[src/rtl/pipeline_if.sv]
// Instruction-fetch stage: PC register, instruction-memory read, fetch register to decode,
// load-use bubble insertion with one-cycle replay, and squash on execute-stage redirect.
module pipeline_if #(
    parameter logic [31:0] RESET_PC  = 32'h0000_0000,
    parameter logic [31:0] NOP_INSTR = 32'h0000_0013
) (
    input  logic        clk_i,
    input  logic        reset_i,
    output logic [31:0] imem_addr_o,
    input  logic [31:0] imem_data_i,
    input  logic        valid_stall_i,
    input  logic        redirect_i,
    input  logic [31:0] redirect_pc_i,
    input  logic [5:0]  id_main_opcode_i,
    input  logic [4:0]  id_rd_i,
    output logic [31:0] instr_o,
    output logic [31:0] pc_o,
    output logic        stall_load_o
);

    typedef enum logic {
        ST_NORMAL = 1'b0,
        ST_REPLAY = 1'b1
    } state_t;

    localparam logic [6:0] OP_LUI   = 7'b0110111;
    localparam logic [6:0] OP_AUIPC = 7'b0010111;
    localparam logic [6:0] OP_JAL   = 7'b1101111;

    state_t      r_state;
    state_t      w_state_nxt;
    logic [31:0] r_pc;
    logic [31:0] r_instr;
    logic [31:0] r_pcq;
    logic [31:0] w_pc_nxt;
    logic [31:0] w_instr_nxt;
    logic [31:0] w_pcq_nxt;

    logic        w_load;
    logic        w_rs1_use;
    logic        w_rs2_use;
    logic        w_hz;

    // Decode's registered opcode is one instruction ahead of r_instr.
    assign w_load    = (id_main_opcode_i[5:3] == 3'b100) && (id_rd_i != 5'd0);
    assign w_rs1_use = (r_instr[6:0] != OP_LUI) && (r_instr[6:0] != OP_AUIPC) &&
                       (r_instr[6:0] != OP_JAL);
    assign w_rs2_use = (r_instr[6:2] == 5'b11000) || (r_instr[6:2] == 5'b01100) ||
                       (r_instr[6:2] == 5'b01000);
    assign w_hz      = w_load && (r_state == ST_NORMAL) &&
                       ((w_rs1_use && (r_instr[19:15] == id_rd_i)) ||
                        (w_rs2_use && (r_instr[24:20] == id_rd_i)));

    assign imem_addr_o  = r_pc;
    assign instr_o      = (redirect_i || w_hz) ? NOP_INSTR : r_instr;
    assign pc_o         = r_pcq;
    assign stall_load_o = (r_state == ST_REPLAY) && !redirect_i;

    always_ff @(posedge clk_i) begin
        if (reset_i) begin
            r_state <= ST_NORMAL;
            r_pc    <= RESET_PC;
            r_instr <= NOP_INSTR;
            r_pcq   <= 32'h0;
        end else begin
            r_state <= w_state_nxt;
            r_pc    <= w_pc_nxt;
            r_instr <= w_instr_nxt;
            r_pcq   <= w_pcq_nxt;
        end
    end

    // A global freeze outranks everything; the redirect/hazard sources keep their requests up.
    always_comb begin
        w_state_nxt = r_state;
        w_pc_nxt    = r_pc;
        w_instr_nxt = r_instr;
        w_pcq_nxt   = r_pcq;
        if (valid_stall_i) begin
            w_state_nxt = r_state;
        end else if (redirect_i) begin
            w_pc_nxt    = redirect_pc_i;
            w_instr_nxt = NOP_INSTR;
            w_state_nxt = ST_NORMAL;
        end else if (w_hz) begin
            w_state_nxt = ST_REPLAY;
        end else begin
            w_instr_nxt = imem_data_i;
            w_pcq_nxt   = r_pc;
            w_pc_nxt    = r_pc + 32'd4;
            w_state_nxt = ST_NORMAL;
        end
    end

endmodule

[config.mk]
export PLATFORM = asap7
export DESIGN_NAME = pipeline_if
export DESIGN_NICKNAME = d
export VERILOG_FILES = /design/src/rtl/pipeline_if.sv
export SDC_FILE = /design/constraint.sdc
export NUM_CORES = 1
export LEC_CHECK = 0
export ABC_AREA = 1
export BUFFER_PORTS_ARGS = -buffer_cell BUFx2_ASAP7_75t_R
export CAP_MARGIN = 30
export CORE_ASPECT_RATIO = 1.2
export CORE_MARGIN = 1
export CORE_UTILIZATION = 44
export CORNER = BC
export DETAILED_ROUTE_END_ITERATION = 8
export PLACE_DENSITY = 0.78
export SLEW_MARGIN = 20
export SYNTH_ARGS = -nofsm -noshare
export SYNTH_HDL_FRONTEND = slang
export SYNTH_SLANG_ARGS = --single-unit
[constraint.sdc]
# times in ps, capacitances in fF
create_clock -name clk_i -period 250 [get_ports clk_i]
set_input_delay 50 -clock clk_i [delete_from_list [all_inputs] [get_ports clk_i]]
set_output_delay 50 -clock clk_i [all_outputs]
set_load 2 [all_outputs]
### After elaboration in Yosys (flattened, before gate mapping)

Cells that the tools add are included.

| storage, ports and cells | value |
|---|---|
| register bits | 97 |
| latch bits | 0 |
| memory bits (writable) | 0 |
| memory bits (read-only) | 0 |
| input bits | 79 |
| output and inout port bits | 97 |
| word-level logic and storage cells | 42 |
| memories kept | 0 |

| cells by class | value |
|---|---|
| add/sub/neg operators | 1 |
| multiply operators | 0 |
| div/mod/pow operators | 0 |
| order comparisons | 0 |
| eq/ne operators | 10 |
| shift-type cells | 0 |
| mux-type cells | 7 |
| bitwise logic cells | 4 |
| reductions and logical operators | 16 |

Operators by type and width:

| kind | number |
|---|---|
| 2-to-1 mux 32 bit | 5 |
| adder 32 x 3 -> 32 bit, second input constant | 1 |
| == test 5 x 4 -> 1 bit, second input constant | 2 |
| == test 5 bit | 2 |
| logical AND 1 bit | 8 |
| inequality test 7 x 5 -> 1 bit, second input constant | 1 |
| inequality test 7 x 6 -> 1 bit, second input constant | 1 |
| inequality test 7 bit, second input constant | 1 |
| == test 5 bit, second input constant | 1 |
| nonzero test 5 bit | 1 |
| logical OR 1 bit | 4 |
| NOT 1 bit | 4 |
| == test 3 bit, second input constant | 1 |
| AND reduction 3 bit | 1 |
| 2-to-1 mux 1 bit | 2 |
| inequality test 2 bit, second input constant | 1 |
| AND reduction 2 bit | 1 |
| zero test 1 bit | 1 |

### Depth between registers and ports, before layout

Gate-level depths: netlist (run 1).

| depth | value |
|---|---|
| depth after elaboration | 8 |
| depth in mapped cells | 13 |
| gate-level depth less buffers | 11 |

### Least setup slack after synthesis (run 1)

OpenSTA, ideal clock, no wires.

| timing | value |
|---|---|
| kind | in2out |
| start point | input id_rd_i[1] |
| end point | output instr_o[11] |
| arrival | 193.9 ps |
| data required time | 200.0 ps |
| slack | 6.1 ps |
| cell stages on the path | 9 |
| path buffers | 2 |
| path through | XNOR2x2 -> NOR2x1 -> NAND2x1 -> NOR2x1 -> AOI21x1 -> OAI21x1 -> BUFx2 -> BUFx2 -> NOR2x1 |

| on the way | value |
|---|---|
| cells in the longest elaborated chain, start to end | 6 |
| elaborated cells between the ends (all ways) | 11 |
| those cells by class | eq/ne: 2; mux: 1; reduce/logical: 8 |

RTL lines:

| item | line | text |
|---|---|---|
| start, declared | 15 | `input logic [4:0] id_rd_i,` |
| == test 5 bit (tied with other cells) | 51 | `((w_rs1_use && (r_instr[19:15] == id_rd_i)) \|\|` |
| logical AND 1 bit, on equally long branches | 51, 45, 52 |  |
| logical OR 1 bit or logical AND 1 bit (tied branches) | 51, 50 |  |
| logical AND 1 bit * | 50 | `assign w_hz = w_load && (r_state == ST_NORMAL) &&` |
| logical OR 1 bit * | 55 | `assign instr_o = (redirect_i \|\| w_hz) ? NOP_INSTR : r_instr;` |
| 2-to-1 mux 32 bit * | 55 |  |
| end, declared | 16 | `output logic [31:0] instr_o,` |

Mark *: on every way between the ends. The rest lies on a longest branch, timed or not.

### Worst setup path after layout (run 1)

| timing | value |
|---|---|
| start point | register r_instr[21] |
| end point | output instr_o[28] |

| on the way | value |
|---|---|
| cells in the longest elaborated chain, start to end | 6 |

RTL lines:

| item | line | text |
|---|---|---|
| start, declared | 33 | `logic [31:0] r_instr;` |
| start signal, assigned | 68 | `r_instr <= w_instr_nxt;` |
| == test 5 bit | 52 | `(w_rs2_use && (r_instr[24:20] == id_rd_i)));` |
| logical AND 1 bit | 52 |  |
| logical OR 1 bit | 51 |  |
| logical AND 1 bit | 50 |  |
| logical OR 1 bit | 55 |  |
| 2-to-1 mux 32 bit | 55 |  |

Every way passes these cells.

==> results.sh, run 1 <==
export IMPL_antennaDiodeCount=0
export IMPL_seq_area_frac_synth_pct=31.0
export IMPL_drive_gt1_share_pct=32.7
export IMPL_grt_setup_unrepaired="yes"
export IMPL_fin_nets=1024
export IMPL_r2r_cells=12
export IMPL_cp_start_kind="flop"
export IMPL_drc=0
export IMPL_p_per_area_nw_per_um2=12400
export IMPL_clkPwrFrac_pct=29.7
export IMPL_port_buffers=172
export IMPL_area_growth_pct=23.3
export IMPL_gp_congestion=0.548
export IMPL_crit_path_frequent_cell="NOR2x1"
export IMPL_r2r_end="pc_o[13]"
export IMPL_clkTransAtPathRegs_ps=23
export IMPL_viasPerCell=6.45
export IMPL_hpwl_um=1510
export IMPL_final_cells=1066
export IMPL_violations="negative setup slack"
export IMPL_setup_ws_ps=-38.2
export IMPL_crit_chain="XNOR2x2, NOR2x1, NAND2x1, NOR2x1, AOI21x1, OAI21x1, BUFx6f, BUFx12f, NOR2x1, BUFx3"
export IMPL_min_to="r_instr[1]"
export IMPL_htree_levels=3
export IMPL_cts_buffers=9
export IMPL_synth_nets=839
export IMPL_rows=58
export IMPL_cts_buffer_depth=2
export IMPL_pwr_share_seq_pct=45.8
export IMPL_antenna_left=0
export IMPL_die_w_um=15.1
export IMPL_grt_max_degree=45
export IMPL_grt_pass1_wl_um=3240
export IMPL_p_leak_nw=70.0
export IMPL_regArea_um2=28.3
export IMPL_dieHeight_um=17.8
export IMPL_crit_type="flop to output port"
export IMPL_grt_pass1_vias=6706
export IMPL_cp_top_family="buffers and inverters"
export IMPL_drt_iter0_markers=141
export IMPL_syn_inst=760
export IMPL_coreArea_um2=205
export IMPL_firstDrtPassIters=3
export IMPL_fill_cells=1098
export IMPL_via_count=6878
export IMPL_fmax_mhz=3470
export IMPL_track_usage_pct=9.27
export IMPL_peakVddDrop_mv=3.72
export IMPL_synth_cell_area_um2=91.3
export IMPL_p_comb_share_pct=24.5
export IMPL_hold_start="imem_data_i[1]"
export IMPL_ys_types=27
export IMPL_crit_path_end_kind="output port"
export IMPL_ioPinCount=176
export IMPL_r2r_start="r_instr[21]"
export IMPL_maxSlewHeadroom_pct=58.8
export IMPL_hold_slack_ps=11.6
export IMPL_fin_crit_sh_pct=115
export IMPL_cp_num_buf_inv=3
export IMPL_r2r_setup_slack_ps=2
export IMPL_start_util_pct=44.6
export IMPL_insertion_delay_ps=51
export IMPL_min_path_cells=3
export IMPL_critical_path_arrival_ps=238
export IMPL_hold_class="input port to flop"
export IMPL_tightest_slew_ps=132
export IMPL_path_max_fanout=10
export IMPL_drv_slew=0
export IMPL_fin_crit_ps=288
export IMPL_avgSynthCellArea_um2=0.120
export IMPL_clockRootBuffer="BUFx4"
export IMPL_pre_cts_slack_ps=-5.15
export IMPL_cts_hold_buf=0
export IMPL_drv_cap=0
export IMPL_power_mw=1.39
export IMPL_yosysWarningCount=1
export IMPL_p_sw_share_pct=32.2
export IMPL_skew_ps=4.11
export IMPL_cts_tree="done"
export IMPL_crit_required_ps=200
export IMPL_gr_total_overflow=0
export IMPL_die_area_um2=269
export IMPL_cp_slowest_cell="DFFHQNx1"
export IMPL_setup_viol=32
export IMPL_wire_per_inst_um=1.89
export IMPL_status="finished with violations"
export IMPL_internal_power_uw=942
export IMPL_finalHoldViolCount=0
export IMPL_ys_ff_latch=97
export IMPL_placed_cells=1034
export IMPL_clock_sinks=97
export IMPL_crit_path_max_incr_delay_ps=44
export IMPL_power_switching_uw=448
export IMPL_drt_wl_total_um=2010
export IMPL_multiInputGateArea_um2=54.7
==> kinds of logic (layout without fill, tap and decap cells) <==
family                    after synthesis  count (layout)  share of synthesized area, %
buffers and inverters                 154             344                          9.73
AOI/OAI and AO/OA                     200             200                          24.8
and+or+nand+nor                       288             288                          30.8
xor gates and xnor gates               21              21                          3.69
DFF                                    97              97                          31.0
==> metrics by stage <==
stage / setup TNS (ps) / cell area [um^2] / util [%]
floorplan: 0 / 91.3 / -
global placement: -67.5 / 107 / 52.1
detailed placement: -99.4 / 107 / 52.1
CTS: -1137 / 112 / 54.8
global route: -1470 / 113 / 55.0
finish: -1154 / 113 / 55.0
==> layout make-up <==
class | instances | share of cell area (%)
Sequential cell | 97 | 25.2
Clock inverter | 5 | 0.467
Multi-Input combinational cell | 509 | 48.7
Clock buffer | 11 | 1.41
Inverter | 105 | 4.12
Tap cell | 116 | 3.01
Timing Repair Buffer | 223 | 17.2
==> power by group through the flow <==
| stage | combinational, mW | clock (mW) | sequential, mW |
|---|---|---|---|
| finish | 0.341 | 0.412 | 0.637 |
| global route | 0.357 | 0.432 | 0.639 |
| CTS | 0.340 | 0.418 | 0.637 |
| detailed placement | 0.322 | 0 | 0.660 |
| global placement | 0.320 | 0 | 0.660 |
| floorplan | 0.241 | 0 | 0.659 |
==> cell usage in the layout, fill, tap and decap left out, types with 6 or more instances in the layout <==
master,instances
NOR2x1,59
OAI21x1,52
AND2x2,27
DFFHQNx1,96
AO21x1,25
NOR2x2,13
BUFx2,142
OA21x2,6
BUFx6f,11
XOR2x2,19
NAND3x1,35
AOI21x1,115
AND3x1,11
BUFx4,9
BUFx12f,7
INVx1,102
OR3x1,32
BUFx3,62
NAND2x1,104
==> routing by layer <==
metal	GRT usage [%]	wire [um]	share of wire, %
M5	3.19	89	4.4
M2	19.7	720	36
M4	2.98	189	9.4
M7	0	0	0
M3	19.3	1010	50
M6	0	0	0
==> timing repair <==
action | in CTS | in global routing
gates cloned | 1 | 0
pin swaps | 4 | 16
setup buffers | 15 | 1
gates resized for setup | 53 | 8
endpoints found under the setup margin | 32 | 65
==> flip-flops by register name, summed over array words and instances (netlist names) <==
signal       cells
r_state          1
imem_addr_o     32
pc_o            32
r_instr         32
==> cells in the mapped netlist <==
master / instances / area share [%]
AND2x2: 27 / 2.6
AND3x1: 11 / 1.1
AND4x1: 1 / 0.11
AO21x1: 25 / 2.4
AOI211x1: 1 / 0.19
AOI21x1: 115 / 15
BUFx12f: 3 / 0.86
BUFx2: 41 / 3.3
BUFx3: 4 / 0.38
BUFx6f: 1 / 0.16
DFFHQNx1: 97 / 31
INVx1: 104 / 5.0
INVx2: 1 / 0.064
NAND2x1: 104 / 10
NAND2x2: 1 / 0.16
NAND3x1: 35 / 6.2
NOR2x1: 70 / 6.7
NOR2x2: 2 / 0.32
NOR3x1: 2 / 0.35
OA21x2: 6 / 0.67
OAI21x1: 52 / 6.6
OAI22x1: 1 / 0.16
OR3x1: 32 / 3.1
OR4x1: 2 / 0.22
OR5x1: 1 / 0.13
XNOR2x2: 2 / 0.35
XOR2x2: 19 / 3.3
==> worst max path at each step <==
stage | startpoint | end | slack [ps] | depth (start not counted)
global placement | id_rd_i[0] | pc_o[24] | -4 | 12
detailed placement | id_rd_i[0] | pc_o[15] | -5 | 12
finish | r_instr[21] | instr_o[28] | -38 | 10
CTS | r_instr[24] | instr_o[28] | -37 | 10
global route | r_instr[21] | instr_o[28] | -48 | 10
floorplan | id_rd_i[1] | instr_o[11] | 6 | 9
==> worst reg2reg max path, stage by stage (launching register included) <==
cell and delay, ps:
DFFHQNx1 44, XNOR2x2 24, NOR2x1 10, NAND2x1 12, NOR2x1 10, AOI21x1 14
OAI21x1 14, BUFx6f 18, BUFx12f 15, BUFx12f 16, BUFx12f 15, OR3x1 35
AOI21x1 9
Power figures use the tool's default switching activity.
==> inputs of run 2 (changes only) <==
CORE_UTILIZATION = 42   (was 44)
PLACE_DENSITY = 0.75   (was 0.78)
SKIP_LAST_GASP = 1   (was default)
==> run 2 against run 1 <==
  * The flow still finishes with violations (negative setup slack)
  * Critical path depth is the same
  * Clock skew grew 0.13 ps
  * Wire length rose by 2.0%
  * Sequential power about the same
  * Non-clock buffer count increased by 2
  * Global-route usage fell by 0.35 points
  * Setup slack improved by 1.1 ps
  * Cell area is 0.38% lower
  * Clock power decreased by 8.7%
  * Final cell count up 0.38%
  * Largest cell class unchanged
  * Hold slack better by 0.73 ps
==> results.sh, run 2 (synthesis results as in run 1) <==
export IMPL_status="finished with violations"
export IMPL_violations="negative setup slack"
export IMPL_crit_type="flop to output port"
export IMPL_skew_ps=4.24
export IMPL_ioPinCount=176
export IMPL_area_growth_pct=22.8
export IMPL_crit_required_ps=200
export IMPL_cts_buffer_depth=2
export IMPL_tightest_slew_ps=153
export IMPL_power_switching_uw=430
export IMPL_fin_crit_sh_pct=115
export IMPL_final_common_cell="BUFx2"
export IMPL_fin_nets=1026
export IMPL_antenna_left=0
export IMPL_grt_pass1_wl_um=3210
export IMPL_r2r_end="pc_o[18]"
export IMPL_firstDrtPassIters=5
export IMPL_drc=0
export IMPL_crit_path_end_kind="output port"
export IMPL_die_area_um2=281
export IMPL_cts_tree="done"
export IMPL_pwr_share_seq_pct=47.1
export IMPL_final_cell_mix="BUFx2, AOI21x1, INVx1"
export IMPL_crit_chain="NAND2x1, NOR2x1, NAND3x1, NOR2x1, AOI21x1, OAI21x1, BUFx3, BUFx6f, NOR2x1, BUFx2"
export IMPL_drv_slew=0
export IMPL_antennaDiodeCount=0
export IMPL_r2r_cells=12
export IMPL_drt_wl_total_um=2060
export IMPL_wire_per_inst_um=1.92
export IMPL_clkPwrFrac_pct=27.8
export IMPL_min_path_cells=3
export IMPL_cp_start_kind="flop"
export IMPL_clockRootBuffer="BUFx4"
export IMPL_start_util_pct=42.8
export IMPL_fmax_mhz=3480
export IMPL_hpwl_um=1550
export IMPL_dieHeight_um=18.1
export IMPL_fin_crit_ps=287
export IMPL_crit_path_max_incr_delay_ps=47
export IMPL_grt_pass1_vias=6542
export IMPL_viasPerCell=6.36
export IMPL_internal_power_uw=922
export IMPL_r2r_setup_slack_ps=8
export IMPL_port_buffers=172
export IMPL_p_leak_nw=69.0
export IMPL_cts_hold_buf=0
export IMPL_drive_gt1_share_pct=33.7
export IMPL_grt_setup_unrepaired="yes"
export IMPL_p_per_area_nw_per_um2=12100
export IMPL_clock_sinks=97
export IMPL_critical_path_arrival_ps=237
export IMPL_gr_total_overflow=0
export IMPL_crit_path_frequent_cell="NOR2x1"
export IMPL_min_to="r_instr[0]"
export IMPL_setup_ws_ps=-37.1
export IMPL_p_sw_share_pct=31.8
export IMPL_r2r_start="r_instr[2]"
export IMPL_via_count=6808
export IMPL_maxSlewHeadroom_pct=52.3
export IMPL_path_max_fanout=9
export IMPL_p_comb_share_pct=25.1
export IMPL_drt_iter0_markers=94
export IMPL_peakVddDrop_mv=3.35
export IMPL_power_mw=1.35
export IMPL_drv_cap=0
export IMPL_hold_class="input port to flop"
export IMPL_rows=59
export IMPL_coreArea_um2=213
export IMPL_hold_start="imem_data_i[0]"
export IMPL_tns_ps=-1118
export IMPL_cp_slowest_cell="DFFHQNx1"
export IMPL_setup_viol=32
export IMPL_cts_buffers=9
export IMPL_gp_congestion=0.557
export IMPL_grt_max_degree=45
export IMPL_htree_levels=3
export IMPL_clkTransAtPathRegs_ps=21
export IMPL_finalHoldViolCount=0
export IMPL_track_usage_pct=8.92
export IMPL_die_w_um=15.5
export IMPL_insertion_delay_ps=51
## run 2: final cells by class
class | instances | area (um^2)
Clock buffer | 13 | 1.62
Clock inverter | 3 | 0.248
Fill cell | 1160 | 101
Inverter | 105 | 4.69
Multi-Input combinational cell | 509 | 55.2
Sequential cell | 97 | 28.3
Tap cell | 118 | 3.44
Timing Repair Buffer | 225 | 18.6
## run 2: how the worst max path moves through the flow
| stage | startpoint | end | slack (ps) | cells after the start |
|---|---|---|---|---|
| finish | r_instr[2] | instr_o[18] | -37 | 10 |
| global route | r_instr[2] | instr_o[18] | -49 | 10 |
| CTS | r_instr[24] | instr_o[6] | -39 | 10 |
| detailed placement | id_rd_i[1] | instr_o[6] | -13 | 10 |
| global placement | id_rd_i[1] | instr_o[20] | -13 | 10 |
| floorplan | id_rd_i[1] | instr_o[11] | 6 | 9 |
## run 2: through the flow
stage                     utilization (%)  instance area (um^2)  setup WS (ps)  hold slack, ps  cells
final                                52.5                   112          -37.1            12.3   1070
after global routing                 52.5                   112          -48.7            8.84   1070
after CTS                            52.0                   111          -38.8            10.5   1066
after detailed placement             50.0                   107          -13.4            40.8   1037
after global placement               50.0                   107          -13.0            40.5   1037
after floorplan                         -                  91.3           6.11            38.3    760
## run 2: metal layers
metal,share of wire [%],GRT usage [%],wire [um]
M5,4.3,2.88,88
M4,8.3,2.91,171
M3,50,18.9,1030
M2,37,18.6,764
M6,0,0,0
M7,0,0,0
## run 2: repair_timing
item                                    in CTS  in global routing
setup buffers                               11                  5
endpoints found under the setup margin      32                 44
resized for setup                           40                 16
cloned                                       2                  0
pin swaps                                    1                  4
## run 2: worst max-delay path, delay by kind of cell (launching register included)
kind                   cells  cell delay (ps)
and+or+nand+nor            5               59
AOI/OAI and AO/OA          2               26
DFF                        1               47
buffers and inverters      3               53
## run 2: power by group through the flow
stage                     Clock, mW  Sequential (mW)  Combinational (mW)
after floorplan                   0            0.659               0.241
after global routing          0.397            0.639               0.354
after CTS                     0.382            0.637               0.336
final                         0.376            0.637               0.339
after global placement            0            0.660               0.322
after detailed placement          0            0.660               0.323
==> inputs of run 3 (changes only) <==
GPL_TIMING_DRIVEN = 0   (was default)
RECOVER_POWER = 100   (was default)
==> run 3 against run 2 <==
  * The flow still finishes with violations (negative setup slack)
  * Fmax fell by 2.3%
  * Sequential share of layout area fell by 0.35 points
  * Total power is 4.1% lower
  * Clock skew increased by 0.25 ps
  * Critical path type unchanged
==> results.sh, run 3 (synthesis results as in run 1) <==
export IMPL_path_max_fanout=5
export IMPL_drt_wl_total_um=2240
export IMPL_wl_m3_um=1130
export IMPL_crit_required_ps=200
export IMPL_finalHoldViolCount=0
export IMPL_die_w_um=15.5
export IMPL_track_usage_pct=9.69
export IMPL_clkTransAtPathRegs_ps=22
export IMPL_cp_start_kind="flop"
export IMPL_via_count=7081
export IMPL_p_per_area_nw_per_um2=11400
export IMPL_power_switching_uw=426
export IMPL_fmax_mhz=3400
export IMPL_drc=0
export IMPL_antenna_left=0
export IMPL_ioPinCount=176
export IMPL_final_common_cell="BUFx2"
export IMPL_tightest_slew_ps=57.7
export IMPL_clockRootBuffer="BUFx4"
export IMPL_drt_iter0_markers=147
export IMPL_wl_m4_um=191
export IMPL_cts_buffers=9
export IMPL_p_leak_nw=70.0
export IMPL_hold_start="redirect_pc_i[1]"
export IMPL_p_comb_share_pct=27.1
export IMPL_firstDrtPassIters=4
export IMPL_grt_setup_unrepaired="yes"
export IMPL_coreArea_um2=213
export IMPL_wire_per_inst_um=2.05
export IMPL_skew_ps=4.48
export IMPL_hpwl_um=1730
export IMPL_final_cell_mix="BUFx2, AOI21x1, INVx1"
export IMPL_final_cells=1093
export IMPL_area_growth_pct=24.7
export IMPL_maxSlewHeadroom_pct=82.0
export IMPL_final_area_um2=114
export IMPL_fin_crit_ps=294
export IMPL_cts_tree="done"
export IMPL_pwr_share_seq_pct=49.2
export IMPL_setup_ws_ps=-43.7
export IMPL_cts_buffer_depth=2
export IMPL_viasPerCell=6.48
export IMPL_fin_nets=1050
export IMPL_fill_cells=1161
export IMPL_setup_viol=45
export IMPL_wl_m2_um=825
export IMPL_crit_path_start="r_instr[20]"
export IMPL_fin_crit_sh_pct=117
export IMPL_antennaDiodeCount=0
export IMPL_gr_total_overflow=0
export IMPL_rows=59
export IMPL_crit_type="flop to output port"
export IMPL_peakVddDrop_mv=2.87
export IMPL_die_area_um2=281
export IMPL_hold_class="input port to flop"
export IMPL_start_util_pct=42.8
export IMPL_p_sw_share_pct=32.8
export IMPL_clock_sinks=97
export IMPL_gp_congestion=0.561
export IMPL_grt_pass1_vias=6695
export IMPL_grt_max_degree=15
export IMPL_grt_pass1_wl_um=3410
export IMPL_placed_area_um2=107
export IMPL_port_buffers=171
export IMPL_violations="negative setup slack"
export IMPL_clkPwrFrac_pct=23.6
export IMPL_drv_cap=0
export IMPL_internal_power_uw=871
export IMPL_insertion_delay_ps=50
export IMPL_r2r_setup_slack_ps=-2
export IMPL_critical_path_arrival_ps=244
export IMPL_status="finished with violations"
export IMPL_drive_gt1_share_pct=35.2
export IMPL_drv_slew=0
export IMPL_crit_path_end_kind="output port"
export IMPL_placed_cells=1049
export IMPL_tns_ps=-1324
export IMPL_r2r_start="r_instr[17]"
export IMPL_dieHeight_um=18.1
export IMPL_pre_cts_slack_ps=-42.3
export IMPL_htree_levels=3
-- run 3: timing repair --
item | in CTS | in global routing
pin swaps | 8 | 6
resized for setup | 78 | 6
gates cloned | 3 | 0
setup buffers | 20 | 6
setup endpoints to repair | 41 | 74
hold buffers | 0 | 0
-- run 3: stage by stage --
stage / hold slack [ps] / utilization, % / total power, mW
floorplan: 38.3 / - / 0.900
global placement: 40.6 / 50.2 / 0.985
detailed placement: 40.9 / 50.2 / 0.986
CTS: 11.1 / 53.0 / 1.30
global route: 9.50 / 53.3 / 1.33
finish: 12.0 / 53.3 / 1.30
-- run 3: power groups by stage --
stage	Clock (mW)	Sequential, mW	Combinational [mW]
after floorplan	0	0.659	0.241
after global placement	0	0.662	0.323
after detailed placement	0	0.662	0.325
after CTS	0.309	0.639	0.350
after global routing	0.325	0.640	0.366
final	0.307	0.639	0.352
-- run 3: worst paths after layout --
kind,end,depth (start not counted)
hold reg to reg,r_instr[0],1
setup / recovery,instr_o[19],11
setup reg to reg,r_instr[26],12
hold / removal,imem_addr_o[1],2
-- run 3: critical path: stages (launching register included) --
cell and delay, ps:
DFFHQNx1 45, INVx1 12, NAND2x1 11, AOI21x1 9, NAND2x1 11, NOR2x1 10
AOI21x1 14, OAI21x1 17, BUFx6f 23, BUFx6f 17, NOR2x1 7, BUFx3 14
-- run 3: routing by layer --
metal  global-route usage [%]  part of all wire [%]  vias to the layer above
M7                          0                     0                        -
M6                          0                     0                        0
M5                       3.00                   4.1                        0
M4                       2.82                   8.5                      101
M3                       20.6                    51                      370
M2                       20.7                    37                     3771
M1                          -                     -                     2839
-- run 3: final cells by class --
cell class                      count  area, um^2  area share [%]
Clock buffer                       12        1.14           0.999
Timing Repair Buffer              200        15.7            13.8
Clock inverter                      3       0.219           0.192
Tap cell                          118        3.44            3.02
Multi-Input combinational cell    509        55.3            48.6
Sequential cell                    97        28.3            24.9
Inverter                          105        4.61            4.05
Buffer                             49        5.02            4.41
